<file path="src/rtl/ps2_rx.sv">
// PS/2 device-to-host receiver: synchronises and deglitches the PS/2 lines, deserialises
// 11-bit frames and emits scan-code bytes with parity/framing/timeout error strobes.
module ps2_rx #(
  parameter int SYNC_STAGES    = 2,
  parameter int FILTER_LEN     = 4,
  parameter int TIMEOUT_CYCLES = 5000
) (
  input  logic       clk,
  input  logic       i_rst_n,
  input  logic       i_ps2_clk,
  input  logic       i_ps2_data,
  output logic [7:0] o_byte,
  output logic       o_byte_en,
  output logic       o_parity_err,
  output logic       o_frame_err
);

  localparam int FCW = (FILTER_LEN > 1) ? $clog2(FILTER_LEN) : 1;
  localparam logic [FCW-1:0] FILT_MAX = FCW'(FILTER_LEN - 1);
  localparam int TW = $clog2(TIMEOUT_CYCLES + 1);
  localparam logic [TW-1:0] TMO_MAX = TW'(TIMEOUT_CYCLES);
  localparam logic [3:0] STOP_IDX = 4'd9;

  typedef enum logic {
    IDLE = 1'b0,
    RECV = 1'b1
  } state_t;

  function automatic logic odd_parity_ok(input logic [7:0] data, input logic par);
    return ^{data, par};
  endfunction

  logic [SYNC_STAGES-1:0] clk_sync_r;
  logic [SYNC_STAGES-1:0] data_sync_r;
  logic                   clk_s;
  logic                   data_s;

  logic [FCW-1:0]         filt_cnt_r;
  logic                   fclk_r;
  logic                   fclk_d_r;
  logic                   fall_s;

  state_t                 state_r;
  state_t                 state_nxt;
  logic [3:0]             bitcnt_r;
  logic [8:0]             shift_r;
  logic [TW-1:0]          tcnt_r;
  logic                   timeout_s;

  logic [7:0]             byte_nxt;
  logic                   byte_en_nxt;
  logic                   parity_err_nxt;
  logic                   frame_err_nxt;

  // Input synchronisers for both asynchronous PS/2 lines
  always_ff @(posedge clk or negedge i_rst_n) begin
    if (!i_rst_n) begin
      clk_sync_r  <= {SYNC_STAGES{1'b1}};
      data_sync_r <= {SYNC_STAGES{1'b1}};
    end else begin
      clk_sync_r  <= {clk_sync_r[SYNC_STAGES-2:0], i_ps2_clk};
      data_sync_r <= {data_sync_r[SYNC_STAGES-2:0], i_ps2_data};
    end
  end

  assign clk_s  = clk_sync_r[SYNC_STAGES-1];
  assign data_s = data_sync_r[SYNC_STAGES-1];

  // Clock deglitch filter: fclk follows clk_s only after FILTER_LEN agreeing samples
  always_ff @(posedge clk or negedge i_rst_n) begin
    if (!i_rst_n) begin
      fclk_r     <= 1'b1;
      fclk_d_r   <= 1'b1;
      filt_cnt_r <= {FCW{1'b0}};
    end else begin
      fclk_d_r <= fclk_r;
      if (clk_s != fclk_r) begin
        if (filt_cnt_r == FILT_MAX) begin
          fclk_r     <= clk_s;
          filt_cnt_r <= {FCW{1'b0}};
        end else begin
          filt_cnt_r <= filt_cnt_r + FCW'(1);
        end
      end else begin
        filt_cnt_r <= {FCW{1'b0}};
      end
    end
  end

  assign fall_s    = fclk_d_r & ~fclk_r;
  assign timeout_s = (state_r == RECV) && (tcnt_r == TMO_MAX);

  // FSM state register
  always_ff @(posedge clk or negedge i_rst_n) begin
    if (!i_rst_n) begin
      state_r <= IDLE;
    end else begin
      state_r <= state_nxt;
    end
  end

  // FSM next-state logic; a fall takes priority over an expiring timeout
  always_comb begin
    state_nxt = state_r;
    case (state_r)
      IDLE: begin
        if (fall_s && !data_s) begin
          state_nxt = RECV;
        end else begin
          state_nxt = IDLE;
        end
      end
      RECV: begin
        if (fall_s) begin
          if (bitcnt_r == STOP_IDX) begin
            state_nxt = IDLE;
          end else begin
            state_nxt = RECV;
          end
        end else if (timeout_s) begin
          state_nxt = IDLE;
        end else begin
          state_nxt = RECV;
        end
      end
      default: state_nxt = IDLE;
    endcase
  end

  // Bit counter, shift register and inter-edge timeout counter
  always_ff @(posedge clk or negedge i_rst_n) begin
    if (!i_rst_n) begin
      bitcnt_r <= 4'd0;
      shift_r  <= 9'd0;
      tcnt_r   <= {TW{1'b0}};
    end else begin
      case (state_r)
        IDLE: begin
          bitcnt_r <= 4'd0;
          tcnt_r   <= {TW{1'b0}};
        end
        RECV: begin
          if (fall_s) begin
            tcnt_r <= {TW{1'b0}};
            if (bitcnt_r == STOP_IDX) begin
              bitcnt_r <= 4'd0;
            end else begin
              bitcnt_r <= bitcnt_r + 4'd1;
              shift_r  <= {data_s, shift_r[8:1]};
            end
          end else if (timeout_s) begin
            bitcnt_r <= 4'd0;
            tcnt_r   <= {TW{1'b0}};
          end else begin
            tcnt_r <= tcnt_r + TW'(1);
          end
        end
        default: begin
          bitcnt_r <= 4'd0;
          tcnt_r   <= {TW{1'b0}};
        end
      endcase
    end
  end

  // FSM output logic: frame evaluation on the stop-bit fall, or timeout abort
  always_comb begin
    byte_nxt       = o_byte;
    byte_en_nxt    = 1'b0;
    parity_err_nxt = 1'b0;
    frame_err_nxt  = 1'b0;
    case (state_r)
      RECV: begin
        if (fall_s && (bitcnt_r == STOP_IDX)) begin
          if (!data_s) begin
            frame_err_nxt = 1'b1;
          end else if (odd_parity_ok(shift_r[7:0], shift_r[8])) begin
            byte_nxt    = shift_r[7:0];
            byte_en_nxt = 1'b1;
          end else begin
            parity_err_nxt = 1'b1;
          end
        end else if (!fall_s && timeout_s) begin
          frame_err_nxt = 1'b1;
        end else begin
          byte_en_nxt = 1'b0;
        end
      end
      IDLE:    byte_en_nxt = 1'b0;
      default: byte_en_nxt = 1'b0;
    endcase
  end

  // Registered outputs
  always_ff @(posedge clk or negedge i_rst_n) begin
    if (!i_rst_n) begin
      o_byte       <= 8'h00;
      o_byte_en    <= 1'b0;
      o_parity_err <= 1'b0;
      o_frame_err  <= 1'b0;
    end else begin
      o_byte       <= byte_nxt;
      o_byte_en    <= byte_en_nxt;
      o_parity_err <= parity_err_nxt;
      o_frame_err  <= frame_err_nxt;
    end
  end

endmodule

</file>
<file path="config.mk">
export PLATFORM = ihp-sg13g2
export DESIGN_NAME = ps2_rx
export DESIGN_NICKNAME = d
export VERILOG_FILES = /design/src/rtl/ps2_rx.sv
export SDC_FILE = /design/constraint.sdc
export NUM_CORES = 1
export LEC_CHECK = 0
export BUFFER_PORTS_ARGS = -buffer_cell sg13g2_buf_2
export CORE_MARGIN = 18
export CORE_UTILIZATION = 40
export DETAILED_ROUTE_END_ITERATION = 16
export HOLD_SLACK_MARGIN = 0.02
export PLACE_DENSITY_LB_ADDON = 0.2
export SLEW_MARGIN = 15
export SYNTH_ARGS = -nofsm -noshare
export SYNTH_HDL_FRONTEND = slang
export SYNTH_SLANG_ARGS = --single-unit
</file>
<file path="constraint.sdc">
create_clock -name clk -period 2 [get_ports clk]
set_clock_uncertainty 0.2 [all_clocks]
set_input_delay 0.3 -clock clk [delete_from_list [all_inputs] [get_ports clk]]
set_output_delay 0.3 -clock clk [all_outputs]
set_load 0.02 [all_outputs]
</file>
* Word level (Yosys, flattened, before mapping)
Index checks and enable logic that the tools add are counted.
** Word-level totals
- Flip-flop bits (word level) :: 46
- Word-level logic and storage cells :: 61
** Cells by class
- $add $sub $neg :: 3
- Equality and inequality tests :: 5
- Multiplexer cells :: 26
- Bitwise gates (word level) :: 4
- Reductions and logical operators :: 10
** Operators with widths (count)
- $mux 13 :: 2
- $pmux 13 s2 :: 1
- $mux 1 :: 15
- $add 13x1->13 const B :: 1
- $eq 13x13->1 const B :: 1
- $mux 4 :: 3
- $reduce_xor 9->1 :: 1
- $pmux 4 s2 :: 1
- $add 4x1->4 const B :: 1
- $eq 4x4->1 const B :: 1
- $logic_and 1x1->1 :: 4
- $mux 2 :: 2
- $pmux 1 s2 :: 2
- $reduce_and 4->1 :: 1
- $ne 3x2->1 const B :: 1
- $not 1->1 :: 3
- $reduce_and 3->1 :: 1
- $add 2x1->2 const B :: 1
- $eq 2x2->1 const B :: 1
- $logic_not 1->1 :: 2
- $reduce_and 2->1 :: 1
- $and 1x1->1 :: 1
- $ne 1x1->1 :: 1

* Longest topological paths before layout
- Word-level depth :: 7
- Mapped depth :: 6

* Least setup slack after synthesis
Ideal clock, no wire load.
- Kind :: register -> register
- Start point :: register state_r
- End point :: register o_byte[0]
- Setup time :: 0.119 ns
- Arrival :: 1.077 ns
- Required time :: 1.681 ns
- Slack :: 0.604 ns
- Cell stages (with the launch flop) :: 7
- Cell sequence :: dfrbpq_1 nand3b_1 or4_1 or2_1 mux2_1 buf_4 mux2_1
** Between the ends
- Cells in the longest elaborated chain, start to end :: 1
** Ends and longest elaborated chain
- start: declaration :: RTL line 43 : state_t state_r;
- start signal: assignment :: RTL line 98 : state_r <= state_nxt;
- $reduce_and 4->1 (no line)
- end signal: assignment :: RTL line 202 : o_byte <= byte_nxt;
- end: declaration :: RTL line 12 : output logic [7:0] o_byte,
No other way between the ends.
A chain may end at the register's enable or synchronous reset.

* Final worst setup path
- Start point :: register fclk_r
- End point :: register o_byte[7]
** Between the ends
- Cells in the longest elaborated chain, start to end :: 4
** Ends and longest elaborated chain
- start: declaration :: RTL line 39 : logic fclk_r;
- start signal: assignment :: RTL line 79 : fclk_r <= clk_s;
- $not 1->1 :: RTL line 90 : assign fall_s = fclk_d_r & ~fclk_r;
- $and 1x1->1 :: RTL line 90
- $logic_and 1x1->1 :: RTL line 174 : if (fall_s && (bitcnt_r == STOP_IDX)) begin
- $reduce_and 4->1 (no line)
No other way between the ends.

==> impl.org <==
** Clock tree
- Buffers inserted during clock tree synthesis total 9.
- For the worst-skew pair, the clock arrives at the later sink with an insertion delay of around 0.22 ns.
- CTS H-tree depth :: 3
- Cells resized by post-CTS repair :: 0
- CTS sink cnt :: 46
- The clock passes through at most 2 buffers.
- Post-CTS clock slew at the launch and capture registers of the worst setup and hold paths :: around 0.040 ns
- TritonCTS built the clock tree.
- CTS Root Buffer Type :: buf_4

** Timing
- Period utilization :: 83.8%
- Minimum hold slack :: roughly 0.066 ns
- Accumulated negative setup slack :: 0 ns
- Final hold vios :: 0
- The number of pins with negative max-slew slack in the final report came to 0.
- Measured slew at the worst slew-check pin :: 0.313 ns
- In this run the tightest slew margin relative to its limit is a little under 90%.
- The routed design could run at a clock period as short as between 1.5 and 2 ns.
- Max-fanout violation count :: 0
- Setup repair after global routing left no endpoint under its margin.
- Highest attainable clock frequency :: around 600 MHz
- Setup violations remaining at the end of the flow were counted as 0.

** Critical path
- The critical path goes through nand3b_1 > or4_1 > or2_1 > mux2_1 > buf_1 > mux2_1.
- Highest-delay cell along the critical path :: or4_1
- Category of the most critical setup path :: reg2reg
- Crit path largest cell delay :: approximately 0.27 ns
- The worst setup path is captured at a flop.
- The critical path ends at o_byte[7]$_DFFE_PN0P_.
- Critical register-to-register path startpoint :: fclk_r$_DFFE_PN1P_
- STA puts the critical path data arrival time at 1.59 ns.
- The endpoint identified for the worst register-to-register timing path is o_byte[7]$_DFFE_PN0P_.
- Crit start category :: flop
- Counting buffers and inverters, the worst setup path is 6 cells deep.
- Bufs and invs on worst path :: 1
- For the worst setup path, the data required time is 1.91 ns.
- Maximum fanout along the worst path :: 6
- Setup slack on the worst reg-to-reg path comes out at approximately 0.32 ns.
- In this run the worst setup path begins at fclk_r$_DFFE_PN1P_.
- On the critical path the largest part of the delay comes from simple AND/OR/NAND/NOR gates.
- Depth of the worst register-to-register path :: 6
- The most numerous cell type found on the critical path is mux2_1.

** Floorplan
- Placeable core area :: around 0.0085 sq mm
- The design received a total of 0 well taps at floorplan.
- After floorplanning, the core was divided into 24 placement rows.
- The die covers about 0.017 sq mm.
- The initial utilization of the core area, before any placement, comes to 42.0%.
- Count of boundary I/O pins :: 15
- Vert. Die Dim :: roughly 130 um
- Measured along the x axis, the die boundary spans around 130 um.

** Synthesis
- Cell taking the most area after synthesis :: dfrbpq_1
- Syn nets :: between 150 and 200
- Post-synthesis xor/xnor area fraction :: under 10%
- Post-synth top area share :: a little over three fifths
- For this run, the number of Yosys warnings is 1.
- Top post-synthesis cells by area :: dfrbpq_1 63%, mux2_1 9.1%, xnor2_1 6.5%, nor2_1 4.3%, xor2_1 2.8%
- The mapped netlist covers between 0.003 and 0.004 sq mm.
- Synth Register Bits :: between 40 and 50
- Multiplexer cells account for 9.12% of the synthesized area.
- The synthesized netlist contains 22 unique library cells.
- Complex-gate fraction of the synthesized area :: approximately 3.3%
- Cells after synthesis :: about 170
- Post-Syn Area per Cell :: roughly 21 sq um
- Most used flip-flop cell after synthesis :: dfrbpq_1
- Most common cell in the netlist :: dfrbpq_1
- After synthesis, flip-flops and latches occupy a little over three fifths of the total area.
- After synthesis, the largest family of logic cells by area is simple AND/OR/NAND/NOR gates.
- After Yosys synthesis, and, or, nand and nor cells account for ~13% of the synthesized area.
- Ranked by instance count, the synthesized netlist is headed by 46 x dfrbpq_1, 21 x nor2_1, 18 x mux2_1, 16 x xnor2_1, 13 x nand2_1.

** Route
- For this block, the routed nets add up to about 4700 um of wire.
- The first detailed-routing pass took 4 iterations.
- Using the TritonRoute via totals, the vias-per-cell ratio works out to slightly below 6.
- Drc violations :: 0
- The detailed router finished its first iteration with 38 violations.
- Via count :: roughly 1.2k
- Residual antenna-violating net count after detailed routing :: 0
- Wire length per cell after detailed routing :: 23.0 um

** Placement
- Once detailed placement completed, the half-perimeter wirelength came to between 3000 and 4000 um.
- Buffers placed on the I/O ports in this run total 14.
- At the end of routability-driven placement, the weighted congestion stood at roughly 0.47.
- After detailed placement, the design holds a cell count of 190.

** Layout
- Synthesis-to-finish area growth :: 10.8%
- In the final layout, the multi-input gates occupy 0.00126 sq mm.
- Once layout is complete, the cells apart from fillers number between 200 and 250.
- Antenna Diode Count :: 0
- The post-route netlist has between 10% and 20% of its cells at a drive strength greater than 1.
- At the end of the flow, the number of nets in the layout was 209.
- Number of fillers in the final layout :: between 400 and 500
- Across the whole layout, storage elements account for 0.00225 sq mm.

** Global route
- Initial antenna violation count :: 0
- Total overflow reported by the global router :: 0
- In the global route stage, overall resource usage came out at roughly 4.2%.
- The number of global-route vias before repair was between 1k and 1.5k.
- Global-route wire length before repair :: around 8000 um
- Entering global routing, the biggest net connects 9 pins.

** Run status
- The flow ran to the end, and the final reports show no timing, DRC or antenna violations.

** Power
- Largest voltage drop on the vdd net :: around 4200 uV
- Leakage power of the design :: about 300 nW
- For this design the ratio of total power to cell area is between 500 and 600 mW/mm^2.

** Hold path
- Kind of path behind the tightest hold check :: reg2reg

** Run
- The tool flagged a number of max-cap violations equal to 0.
## logic make-up after synthesis
family	count (synthesis)
flip-flops	46
multiplexers	18
AND/OR/NAND/NOR	58
buffers and inverters	10
XOR/XNOR	23
AO/OA/AOI/OAI	13
## cell usage in the layout (no fill, tap or decap)
| cell type | count |
|---|---|
| nand2b_1 | 5 |
| mux2_1 | 18 |
| nand3_1 | 4 |
| xor2_1 | 7 |
| buf_1 | 9 |
| nor4_1 | 1 |
| nor2b_1 | 2 |
| dfrbpq_1 | 46 |
| nor3_1 | 3 |
| xnor2_1 | 16 |
| nand2_1 | 13 |
| dlygate4sd3_1 | 4 |
| inv_1 | 10 |
| nand3b_1 | 1 |
| o21ai_1 | 8 |
| a22oi_1 | 1 |
| nand4_1 | 4 |
| or2_1 | 2 |
| or4_1 | 1 |
| and2_1 | 1 |
| buf_4 | 9 |
| buf_2 | 15 |
| nor2_1 | 21 |
| a21oi_1 | 4 |
## registers in the layout, indices dropped and copies added, names as in the netlist
signal and flops:
o_parity_err 1, o_byte 8, state_r 1, clk_sync_r 2, shift_r 9, fclk_d_r 1, data_sync_r 2, tcnt_r 13
o_byte_en 1, bitcnt_r 4, fclk_r 1, o_frame_err 1, filt_cnt_r 2
## metal layers
metal / global-route usage [%] / vias to the layer above / wire, um
Metal1: - / 668 / -
Metal2: 10.9 / 546 / 2610
Metal3: 6.46 / 4 / 2090
Metal4: 0 / 0 / 8
Metal5: 0 / - / 0
## per-stage QoR
step                util [%]  total power, mW  setup WS (ns)  cell area, sq um
floorplan                  -             1.87          0.604              3580
global placement        44.1             1.96          0.388              3760
detailed placement      44.1             1.97          0.336              3760
CTS                     46.5             2.33          0.320              3970
global route            46.5             2.43          0.217              3970
finish                  46.5             2.31          0.325              3970
## repair_timing
| action | in CTS | in global routing |
|---|---|---|
| hold buffers | 4 | 0 |
| hold endpoints to repair | 4 | 0 |
| setup buffers | 0 | 0 |
## how the worst min path moves through the flow
stage | start | to | slack, ns | cells after the start
2_1_floorplan | clk_sync_r[0]$_DFF_PN1_ | clk_sync_r[1]$_DFF_PN1_ | -0.02 | 0
3_3_place_gp | clk_sync_r[0]$_DFF_PN1_ | clk_sync_r[1]$_DFF_PN1_ | -0.01 | 0
3_5_place_dp | clk_sync_r[0]$_DFF_PN1_ | clk_sync_r[1]$_DFF_PN1_ | -0.01 | 0
4_1_cts | fclk_r$_DFFE_PN1P_ | fclk_d_r$_DFF_PN1_ | 0.07 | 0
5_1_grt | fclk_r$_DFFE_PN1P_ | fclk_d_r$_DFF_PN1_ | 0.08 | 0
6_report | fclk_r$_DFFE_PN1P_ | fclk_d_r$_DFF_PN1_ | 0.07 | 0
## where the power goes
part,switching [mW],internal [mW]
Sequential,0.106,1.45
Clock,0.187,0.168
Combinational,0.189,0.214
## cell type report
| type | instances | share of cell area, % |
|---|---|---|
| timing repair buffer | 28 | 6.72 |
| multi-input combinational | 112 | 31.8 |
| clock inverter | 2 | 0.274 |
| clock buffer | 9 | 3.29 |
| inverter | 8 | 1.10 |
| sequential | 46 | 56.8 |
Power figures use the tool's default switching activity.
